<file path="src/rtl/riscv32s_io_fabric.sv">
// riscv32s data-side decoder: steers core loads/stores to RAM or the I/O window.
// I/O window holds a byte stream FIFO, STATUS/CONTROL and optional CYCLES (RISCV32S_CYCLE_COUNTER_EN).
module riscv32s_io_fabric #(
  parameter int              WIDTH      = 32,
  parameter logic [WIDTH-1:0] IO_BASE   = 32'hFFFF_FF00,
  parameter int              FIFO_DEPTH = 16
) (
  input  logic             clock,
  input  logic             reset,
  input  logic [WIDTH-1:0] ramaddress,
  input  logic [WIDTH-1:0] writeramdata,
  input  logic             writeram,
  output logic [WIDTH-1:0] readramdata,
  output logic [WIDTH-1:0] mem_address,
  output logic [WIDTH-1:0] mem_wdata,
  output logic             mem_enw,
  input  logic [WIDTH-1:0] mem_rdata,
  output logic [7:0]       stream_data,
  output logic             stream_valid,
  input  logic             stream_ready,
  output logic             halted
);

  localparam int AW = $clog2(FIFO_DEPTH);
  localparam int CW = AW + 1;

  logic       io_hit;
  logic [7:0] off;
  logic       push_req;
  logic       ctrl_wr;
  logic       full;
  logic       empty;
  logic       push_ok;
  logic       drop;
  logic       pop;

  logic [7:0]    fifo_q [FIFO_DEPTH];
  logic [7:0]    fifo_d [FIFO_DEPTH];
  logic [AW-1:0] rd_ptr_q, rd_ptr_d;
  logic [AW-1:0] wr_ptr_q, wr_ptr_d;
  logic [CW-1:0] count_q, count_d;
  logic          ovf_q, ovf_d;
  logic          halted_q, halted_d;
  logic [WIDTH-1:0] cyc_rd;
  logic [WIDTH-1:0] status;
  logic [WIDTH-1:0] io_rd;

  assign io_hit      = ramaddress[WIDTH-1:8] == IO_BASE[WIDTH-1:8];
  assign off         = ramaddress[7:0];
  assign mem_address = ramaddress;
  assign mem_wdata   = writeramdata;
  assign mem_enw     = writeram & ~io_hit;

  assign push_req = writeram & io_hit & (off == 8'h00);
  assign ctrl_wr  = writeram & io_hit & (off == 8'h08);
  assign full     = count_q == CW'(FIFO_DEPTH);
  assign empty    = count_q == '0;
  assign push_ok  = push_req & ~full;
  assign drop     = push_req & full;
  assign pop      = stream_valid & stream_ready;

  assign stream_valid = ~empty;
  assign stream_data  = fifo_q[rd_ptr_q];
  assign halted       = halted_q;

  // FIFO, overflow and halt next-state
  always_comb begin
    fifo_d   = fifo_q;
    rd_ptr_d = rd_ptr_q;
    wr_ptr_d = wr_ptr_q;
    count_d  = count_q;
    ovf_d    = ovf_q;
    halted_d = halted_q;
    if (push_ok) begin
      fifo_d[wr_ptr_q] = writeramdata[7:0];
      wr_ptr_d = wr_ptr_q + AW'(1);
    end
    if (pop) begin
      rd_ptr_d = rd_ptr_q + AW'(1);
    end
    case ({push_ok, pop})
      2'b10:   count_d = count_q + CW'(1);
      2'b01:   count_d = count_q - CW'(1);
      default: count_d = count_q;
    endcase
    if (ctrl_wr & writeramdata[0]) begin
      ovf_d = 1'b0;
    end
    if (drop) begin
      ovf_d = 1'b1;
    end
    if (ctrl_wr & writeramdata[1]) begin
      halted_d = 1'b1;
    end
  end

  // state registers, storage cleared so stream_data is never X
  always_ff @(posedge clock) begin
    if (reset) begin
      for (int i = 0; i < FIFO_DEPTH; i++) begin
        fifo_q[i] <= '0;
      end
      rd_ptr_q <= '0;
      wr_ptr_q <= '0;
      count_q  <= '0;
      ovf_q    <= 1'b0;
      halted_q <= 1'b0;
    end else begin
      fifo_q   <= fifo_d;
      rd_ptr_q <= rd_ptr_d;
      wr_ptr_q <= wr_ptr_d;
      count_q  <= count_d;
      ovf_q    <= ovf_d;
      halted_q <= halted_d;
    end
  end

`ifdef RISCV32S_CYCLE_COUNTER_EN
  logic [WIDTH-1:0] cyc_q, cyc_d;

  // free-running cycle counter, frozen once halted
  always_comb begin
    cyc_d = cyc_q;
    if (!halted_q) begin
      cyc_d = cyc_q + WIDTH'(1);
    end
  end

  // cycle counter register
  always_ff @(posedge clock) begin
    if (reset) begin
      cyc_q <= '0;
    end else begin
      cyc_q <= cyc_d;
    end
  end

  assign cyc_rd = cyc_q;
`else
  assign cyc_rd = '0;
`endif

  // load data: RAM or the selected I/O register
  always_comb begin
    status       = '0;
    status[0]    = full;
    status[1]    = empty;
    status[2]    = ovf_q;
    status[3]    = halted_q;
    status[15:8] = 8'(count_q);
    io_rd        = '0;
    case (off)
      8'h04:   io_rd = status;
      8'h0C:   io_rd = cyc_rd;
      default: io_rd = '0;
    endcase
    readramdata = io_hit ? io_rd : mem_rdata;
  end

endmodule

</file>
<file path="config.mk">
export PLATFORM = asap7
export DESIGN_NAME = riscv32s_io_fabric
export DESIGN_NICKNAME = d
export VERILOG_FILES = /design/src/rtl/riscv32s_io_fabric.sv
export SDC_FILE = /design/constraint.sdc
export NUM_CORES = 1
export LEC_CHECK = 0
export BUFFER_PORTS_ARGS = -buffer_cell BUFx3_ASAP7_75t_R
export CORE_ASPECT_RATIO = 1.75
export CORE_MARGIN = 2
export CORE_UTILIZATION = 30
export CORNER = WC
export CTS_BUF_LIST = BUFx8_ASAP7_75t_R
export DETAILED_ROUTE_END_ITERATION = 10
export REMOVE_ABC_BUFFERS = 1
export SYNTH_ARGS = -nofsm -noshare
export SYNTH_HDL_FRONTEND = slang
export SYNTH_SLANG_ARGS = --single-unit
export TNS_END_PERCENT = 100
</file>
<file path="constraint.sdc">
# times in ps, capacitances in fF
create_clock -name clock -period 1420 [get_ports clock]
set_clock_uncertainty 10 [all_clocks]
set_input_delay 284 -clock clock [delete_from_list [all_inputs] [get_ports clock]]
set_output_delay 284 -clock clock [all_outputs]
set_load 1 [all_outputs]
</file>
==> impl_metrics.yaml, run 1 <==
power_and_ir_drop:
  p_sw_share_pct: 31.1
  power_uw: 280
  leakage_uw: 1.60
  power_frac_seq_pct: 38.0
  intPower_uw: 191
  netSwitchingPower_uw: 87.2
  p_comb_share_pct: 33.6
  ir_drop_mv: 0.802
  p_clk_share_pct: 28.4
  p_per_area_mw_per_mm2: 2110
die:
  pin_count: 207
  core-area_um2: 396
  dieArea_um2: 587
  fp-row-count: 97
  die_w_um: 19.2
  die_y_um: 30.6
  initial_core_util_pct: 30.6
logic_synthesis:
  yosysMostFrequentCell: "DFFHQNx1"
  netlist_top_cells_count: "143 x DFFHQNx1, 128 x AOI221x1, 105 x BUFx2"
  ys.flop_type: "DFFHQNx1"
  syn_inst: 833
  synth_area_leaders: "DFFHQNx1 34%, AOI221x1 22%, BUFx2 6.3%, OA211x2 4.5%, NAND2x1 3.8%"
  yosysWarningCount: 1
  avgSynthCellArea_um2: 0.145
  synth_seq_cells: 143
  synth_largest_area_cell: "DFFHQNx1"
  syn_area_um2: 121
  yosysTopAreaCellShare_pct: 34.4
  synth-seq-area-share_pct: 34.4
  ys_async_sr_fraction_pct: 0
  ys_types: 36
global_route:
  grt_pass1_wl_um: 4880
  grt_pass1_vias: 7785
  grt_max_degree: 84
  overflow: 0
  grt_usage_pct: 6.85
clock_tree:
  cts_buffers: 17
  cts_tree: "done"
  clk_pin_slew_ps: 24
  cts_buffer_depth: 2
  htreeDepth: 4
  cts_setup_buffers: 0
  cts_root_buf: "BUFx8"
  ctsResizeCount: 0
  clkSinkCount: 143
  cts_hold_buf: 0
  clk_latency_ps: 93
critical_path:
  critPathSlowestCell: "DFFHQNx3"
  worstSetupEndpointType: "output port"
  cp_top_family: "flip-flops"
  critPathRequiredTime_ps: 1126
  critical_path_class: "reg -> out"
  crit_cells: 8
  max_stage_delay_ps: 183
  crit_path_start_kind: "flip-flop"
  cp_max_fo: 50
  arrival_ps: 687
  critical_path_buf_inv_count: 2
  r2r_cells: 7
  cp_cell_sequence: "BUFx3, AND2x2, AO21x1, OA21x2, OAI21x1, AND3x1, AO21x1, BUFx3"
layout:
  diodes: 0
  drive_gt1_share_pct: 38.8
  fin_util_pct: 33.6
  nFillCells: 1785
  final_nets: 992
  syn_to_final_growth_pct: 9.87
sta:
  fin_crit_ps: 980
  finalCritPeriodShare_pct: 69.0
  hold_violations: 0
  worst_pin_slew_ps: 305
  fin_tns_setup_ps: 0
  slew_headroom_pct: 4.55
  finalSetupViolations: 0
  holdWs_ps: 73.2
  rsz0062_at_grt: "false"
  fmax_mhz: 1020
  drv_slew: 0
  setup_slack_ps: 440
routing:
  route.detailed.vias_per_inst: 7.69
  initialDrtViolationCount: 152
  drc: 0
  ant_nets: 0
  vias: 8439
  wire_per_inst_um: 3.07
  wirelength_um: 3370
  drtPass1Iterations: 4
place:
  place_congestion: 0.597
  dp_hpwl_um: 2410
  dp_slack_ps: 492
  io_buffers: 158
run_status:
  status: "finished clean"
hold_path:
  hold_depth: 1
  hp-class: "reg -> reg"
job:
  max-cap-violations: 0
[cells in the final DEF (no fill, tap or decap), drive strengths merged, types with 6 or more instances in the layout]
master    n
BUF     190
DFFHQN  143
AOI221  128
INV      80
NAND2    69
AND2     51
AO21     47
OA211    47
NOR2     34
AND3     25
OR3      17
OA21     14
OAI21    12
AND4     11
AOI21     7
OR2       6
XNOR2     6
[final timing paths]
path | start | end | slack (ps)
max reg2reg | count_q[3] | fifo_q[117] | 689
min | fifo_q[125] | fifo_q[125] | 73
max | rd_ptr_q[0] | stream_data[4] | 440
min reg2reg | fifo_q[125] | fifo_q[125] | 73
[stage by stage]
stage	cell area [µm²]	instances
finish	133	1097
global route	133	1097
CTS	133	1097
detailed placement	128	1065
global placement	128	1065
floorplan	108	703
[power by group through the flow]
stage / clock network [µW] / registers [µW] / logic [µW]
final: 79.5 / 107 / 94.2
after global routing: 82.4 / 107 / 98.7
after CTS: 79.5 / 107 / 94.6
after detailed placement: 0 / 110 / 94.4
after global placement: 0 / 110 / 94.2
after floorplan: 0 / 113 / 71.1
[metal layers]
layer	vias up	wire length, µm	track usage, %
M7	-	0	0
M6	0	22	0.429
M5	20	99	1.80
M4	101	437	4.17
M3	528	1720	14.6
M2	4718	1090	12.5
M1	3072	-	-
[state kept, by name, indices dropped and copies added, names as in the netlist]
signal and count:
count_q 5, fifo_q 128, halted 1, ovf_q 1
rd_ptr_q 4, wr_ptr_q 4
[cell families after synthesis]
family | synth area share (%)
xor gates and xnor gates | 0.819
and+or+nand+nor | 18.3
buffers and inverters | 13.3
adders and majority gates | 0.337
DFF | 34.4
AOI/OAI and AO/OA | 32.8
[final cells by class]
type	count	area, µm²	share of cell area (%)
Timing Repair Buffer	168	14.7	11.1
Multi-Input combinational cell	490	63.2	47.5
Clock inverter	10	0.744	0.559
Inverter	70	3.09	2.32
Sequential cell	143	41.7	31.4
Clock buffer	22	3.85	2.89
Tap cell	194	5.66	4.25
Power figures use the tool's default switching activity.
==> run 2, diff against run 1 <==
--- a/config.mk
+++ b/config.mk
@@ -5,6 +5,7 @@
 export SDC_FILE = /design/constraint.sdc
 export NUM_CORES = 1
 export LEC_CHECK = 0
+export ABC_AREA = 1
 export BUFFER_PORTS_ARGS = -buffer_cell BUFx3_ASAP7_75t_R
 export CORE_ASPECT_RATIO = 1.75
 export CORE_MARGIN = 2
==> constraint.sdc (replaced) <==
# times in ps, capacitances in fF
create_clock -name clock -period 870 [get_ports clock]
set_clock_uncertainty 10 [all_clocks]
set_input_delay 174 -clock clock [delete_from_list [all_inputs] [get_ports clock]]
set_output_delay 174 -clock clock [all_outputs]
set_load 1 [all_outputs]
==> run 2 against run 1 <==
  * Critical path depth shrank 1
  * Worst hold slack improved by 13 ps
  * Synthesized cell count increased by 28%
  * Sequential power grew 55%
  * Clock power is 57% higher
  * Utilization rose by 0.099 points
  * Flip-flop and latch count is the same
  * Register-to-register slack lost 500 ps
  * Largest cell class unchanged
  * Largest power group unchanged
  * Highest routed layer unchanged
==> impl_metrics.yaml, run 2 <==
power_and_ir_drop:
  ir_drop_mv: 1.08
  p_sw_share_pct: 33.2
  p_clk_share_pct: 28.5
  leakage_uw: 1.90
  p_comb_share_pct: 33.6
  netSwitchingPower_uw: 145
  power_frac_seq_pct: 37.8
  intPower_uw: 291
  p_per_area_mw_per_mm2: 2910
clock_tree:
  cts_hold_buf: 0
  clkSinkCount: 143
  clk_latency_ps: 92
  cts_buffers: 17
  cts_root_buf: "BUFx8"
  ctsResizeCount: 0
  htreeDepth: 4
  cts_setup_buffers: 0
  cts_buffer_depth: 2
  cts_tree: "done"
  clk_pin_slew_ps: 25
routing:
  drtPass1Iterations: 4
  vias: 8937
  route.detailed.vias_per_inst: 6.69
  initialDrtViolationCount: 174
  ant_nets: 0
  drc: 0
  wirelength_um: 3240
  wire_per_inst_um: 2.43
global_route:
  grt_max_degree: 41
  overflow: 0
  grt_pass1_vias: 8640
  grt_pass1_wl_um: 4960
  grt_usage_pct: 6.03
sta:
  drv_slew: 0
  hold_violations: 0
  finalSetupViolations: 0
  fmax_mhz: 1250
  fin_crit_ps: 803
  fin_tns_setup_ps: 0
  worst_pin_slew_ps: 249
  slew_headroom_pct: 22.1
  rsz0062_at_grt: "false"
  finalCritPeriodShare_pct: 92.3
critical_path:
  cp_cell_sequence: "NOR2x1, INVx1, BUFx2, OA21x2, AO221x1, NAND2x1, BUFx3"
  r2r-start: "count_q[2]"
  crit_path_start_kind: "flip-flop"
  ff2ff_setup_slack_ps: 186
  max_stage_delay_ps: 145
  r2r_cells: 14
  critPathSlowestCell: "DFFHQNx2"
  arrival_ps: 619
  worstSetupEndpointType: "output port"
  cp_max_fo: 18
  r2r-end: "count_q[3]"
  critical_path_class: "reg -> out"
  critPathRequiredTime_ps: 686
logic_synthesis:
  synth_seq_cells: 143
  syn_inst: 1066
  yosysMostFrequentCell: "AND2x2"
  synth_area_leaders: "DFFHQNx1 31%, OAI21x1 12%, AND2x2 9.4%, NOR2x2 7.4%, BUFx2 5.8%"
  yosysWarningCount: 1
  ys_async_sr_fraction_pct: 0
  synth_largest_area_cell: "DFFHQNx1"
  synth-seq-area-share_pct: 30.5
  syn_area_um2: 137
  netlist_top_cells_count: "147 x AND2x2, 143 x DFFHQNx1, 135 x OAI21x1"
  ys_types: 35
  yosysTopAreaCellShare_pct: 30.5
  ys.flop_type: "DFFHQNx1"
  avgSynthCellArea_um2: 0.128
layout:
  drive_gt1_share_pct: 44.8
  finalInstanceArea_um2: 150
  diodes: 0
  final_cell_mix: "161 x BUFx3, 147 x AND2x2, 142 x DFFHQNx1"
  largest-register: "fifo_q"
  final_nets: 1219
  fin_util_pct: 33.7
  syn_to_final_growth_pct: 10.0
  final_common_cell: "BUFx3"
  reg.largest.list: "fifo_q x128, count_q x5"
  largest_reg_flops: 128
die:
  initial_core_util_pct: 30.6
  pin_count: 207
  die_w_um: 20.1
  dieArea_um2: 649
  core-area_um2: 446
  die_y_um: 32.2
  fp-row-count: 103
hold_path:
  hold_depth: 3
  worstHoldStart: "fifo_q[0]"
  hp-class: "reg -> reg"
  min_to: "fifo_q[0]"
place:
  dp_hpwl_um: 2500
  placed_area_um2: 146
  place_congestion: 0.590
  io_buffers: 158
run_status:
  status: "finished clean"
job:
  max-cap-violations: 0
-- run 2: worst max-delay path by stage --
stage / slack (ps) / endpoint / start
after floorplan: -566 / fifo_q[100] / reset
after global placement: 134 / count_q[3] / ramaddress[30]
after detailed placement: 133 / count_q[3] / ramaddress[30]
after CTS: 60 / stream_data[5] / rd_ptr_q[0]
after global routing: 33 / stream_data[7] / rd_ptr_q[1]
final: 67 / stream_data[5] / rd_ptr_q[0]
-- run 2: power groups by stage --
stage	clock [µW]	sequential [µW]	combinational, µW
after floorplan	0	173	117
after global placement	0	171	149
after detailed placement	0	171	149
after CTS	127	166	150
after global routing	132	166	156
final	125	166	147
-- run 2: layer usage --
| metal | vias to the layer above | GRT usage, % | wire (µm) |
|---|---|---|---|
| M1 | 3560 | - | - |
| M2 | 4888 | 10.7 | 1090 |
| M3 | 404 | 13.1 | 1670 |
| M4 | 67 | 3.82 | 390 |
| M5 | 18 | 1.31 | 76 |
| M6 | 0 | 0.338 | 20 |
| M7 | - | 0 | 0 |
-- run 2: layout make-up --
type                    instances  area (µm²)
flip-flops and latches        143        41.7
clock buffers                  19        3.32
multi-input cells             745        81.4
well taps                     206        6.01
clock inverters                13        1.08
inverters                      38        1.75
fillers                      2070         296
repair buffers                172        15.0
-- run 2: kinds of logic (layout without fill, tap and decap cells) --
group                    count (synthesis)  in the layout  share of synthesized area [%]
AO/OA/AOI/OAI                          288            288                           22.9
adder cells (fa/ha/maj)                  2              2                          0.299
buffers and inverters                  178            242                           9.92
flip-flops                             143            143                           30.5
AND/OR/NAND/NOR                        455            455                           36.4
-- run 2: worst max-delay path: cells and delay by family (launching register included) --
kind	cells	cell delay (ps)
compound gates	2	92
buf+inv	3	195
flops	1	145
simple gates	2	90
-- run 2: metrics by stage --
| stage | setup WS, ps | hold WS [ps] | std cells | total power, µW |
|---|---|---|---|---|
| detailed placement | 133 | 87.1 | 1304 | 320 |
| CTS | 60.1 | 87.5 | 1336 | 442 |
| floorplan | -566 | 81.5 | 926 | 290 |
| global placement | 134 | 85.4 | 1304 | 320 |
| finish | 67.3 | 86.0 | 1336 | 438 |
| global route | 32.6 | 91.1 | 1336 | 453 |
==> run 3, diff against run 2 <==
--- a/config.mk
+++ b/config.mk
@@ -5,7 +5,6 @@
 export SDC_FILE = /design/constraint.sdc
 export NUM_CORES = 1
 export LEC_CHECK = 0
-export ABC_AREA = 1
 export BUFFER_PORTS_ARGS = -buffer_cell BUFx3_ASAP7_75t_R
 export CORE_ASPECT_RATIO = 1.75
 export CORE_MARGIN = 2
@@ -14,6 +13,7 @@
 export CTS_BUF_LIST = BUFx8_ASAP7_75t_R
 export DETAILED_ROUTE_END_ITERATION = 10
 export REMOVE_ABC_BUFFERS = 1
+export SLEW_MARGIN = 20
 export SYNTH_ARGS = -nofsm -noshare
 export SYNTH_HDL_FRONTEND = slang
 export SYNTH_SLANG_ARGS = --single-unit
==> run 3 against run 2 <==
  * Non-clock buffer count is 1 lower
  * Final area is 11% lower
  * Worst hold slack worse by 12 ps
  * Clock-buffer cell count is 1 lower
  * Critical path type unchanged
==> impl_metrics.yaml, run 3 (same netlist as run 1, synthesis figures left out) <==
sta:
  finalCritPeriodShare_pct: 89.9
  finalSetupViolations: 0
  slew_headroom_pct: 23.9
  fmax_mhz: 1280
  rsz0062_at_grt: "false"
  fin_crit_ps: 782
  drv_slew: 0
  worst_pin_slew_ps: 244
  setup_slack_ps: 88.0
  hold_violations: 0
layout:
  largest_reg_flops: 128
  diodes: 0
  largest-register: "fifo_q"
  final_cell_mix: "162 x BUFx3, 141 x DFFHQNx1, 128 x AOI221x1"
  finalInstanceArea_um2: 133
  drive_gt1_share_pct: 38.9
  syn_to_final_growth_pct: 10.1
  final_common_cell: "BUFx3"
  final_nets: 995
  reg.largest.list: "fifo_q x128, count_q x5"
  fin_util_pct: 33.7
clock_tree:
  clk_latency_ps: 93
  cts_buffers: 17
  cts_root_buf: "BUFx8"
  cts_tree: "done"
  cts_hold_buf: 0
  ctsResizeCount: 0
  cts_setup_buffers: 0
  cts_buffer_depth: 2
  clkSinkCount: 143
  htreeDepth: 4
  clk_pin_slew_ps: 25
hold_path:
  worstHoldStart: "fifo_q[105]"
  hold_depth: 1
  min_to: "fifo_q[105]"
  hp-class: "reg -> reg"
critical_path:
  crit_top_cell: "AO21x1"
  critPathRequiredTime_ps: 686
  max_stage_delay_ps: 155
  critical_path_buf_inv_count: 2
  cp_top_family: "flip-flops"
  worstSetupEndpointType: "output port"
  cp_cell_sequence: "BUFx6f, AND2x2, AO21x1, OA21x2, OAI21x1, AND3x1, AO21x1, BUFx3"
  crit_path_start_kind: "flip-flop"
  r2r-start: "count_q[3]"
  crit_cells: 8
  arrival_ps: 598
  cp_max_fo: 70
  critical_path_class: "reg -> out"
  ff2ff_setup_slack_ps: 204
  critPathSlowestCell: "DFFHQNx3"
  r2r-end: "count_q[3]"
  r2r_cells: 10
power_and_ir_drop:
  p_clk_share_pct: 27.4
  leakage_uw: 1.62
  ir_drop_mv: 1.13
  p_comb_share_pct: 35.3
  intPower_uw: 304
  p_per_area_mw_per_mm2: 3370
  p_sw_share_pct: 32.1
  power_frac_seq_pct: 37.3
  netSwitchingPower_uw: 145
global_route:
  grt_max_degree: 75
  overflow: 0
  grt_pass1_wl_um: 4810
  grt_pass1_vias: 7897
  grt_usage_pct: 6.77
routing:
  vias: 8340
  route.detailed.vias_per_inst: 7.59
  drc: 0
  drtPass1Iterations: 3
  wire_per_inst_um: 3.04
  ant_nets: 0
  wirelength_um: 3340
  initialDrtViolationCount: 68
die:
  fp-row-count: 97
  initial_core_util_pct: 30.6
  dieArea_um2: 587
  core-area_um2: 396
  die_w_um: 19.2
  die_y_um: 30.6
  pin_count: 207
place:
  placed_area_um2: 129
  io_buffers: 158
  dp_slack_ps: 117
  dp_hpwl_um: 2400
  place_congestion: 0.590
run_status:
  status: "finished clean"
job:
  max-cap-violations: 0
-- run 3: layer usage --
metal / routed length, µm / up-vias / share of wire (%) / GRT usage, %
M6: 22 / 0 / 0.66 / 0.429
M1: - / 3076 / - / -
M5: 127 / 20 / 3.8 / 2.30
M3: 1660 / 471 / 50 / 14.1
M2: 1090 / 4669 / 32 / 12.1
M4: 439 / 104 / 13 / 4.33
M7: 0 / - / 0 / 0
-- run 3: cell type report --
cell class | instances | area (µm²)
fillers | 1863 | 263
repair buffers | 171 | 15.4
well taps | 194 | 5.66
flip-flops and latches | 143 | 41.7
inverters | 70 | 3.08
multi-input cells | 490 | 63.2
clock buffers | 18 | 3.15
clock inverters | 13 | 1.12
-- run 3: power by group through the flow --
stage,logic [µW],registers (µW),clock network [µW]
after CTS,159,168,123
after floorplan,115,184,0
after detailed placement,159,173,0
after global routing,167,168,128
after global placement,158,173,0
final,159,168,123
-- run 3: worst max path at each step --
stage / startpoint / endpoint / slack [ps]
CTS: rd_ptr_q[0] / stream_data[4] / 83
detailed placement: ramaddress[5] / count_q[3] / 117
global route: rd_ptr_q[0] / stream_data[4] / 64
floorplan: rd_ptr_q[0] / stream_data[3] / -309
finish: rd_ptr_q[0] / stream_data[4] / 88
global placement: ramaddress[5] / count_q[3] / 129
-- run 3: worst register-to-register path: cells and delay by family (launching register included) --
kind | cells | stage delay [ps]
fa+ha+maj | 2 | 84
compound gates | 3 | 148
buf+inv | 1 | 32
flops | 1 | 109
simple gates | 4 | 260
-- run 3: metrics by stage --
stage | hold WS [ps] | setup TNS (ps) | std cells | total power (µW)
after floorplan | 69.2 | -2206 | 703 | 299
after global placement | 72.9 | 0 | 1066 | 332
after detailed placement | 73.8 | 0 | 1066 | 332
after CTS | 74.8 | 0 | 1097 | 450
after global routing | 77.0 | 0 | 1099 | 463
final | 74.3 | 0 | 1099 | 450
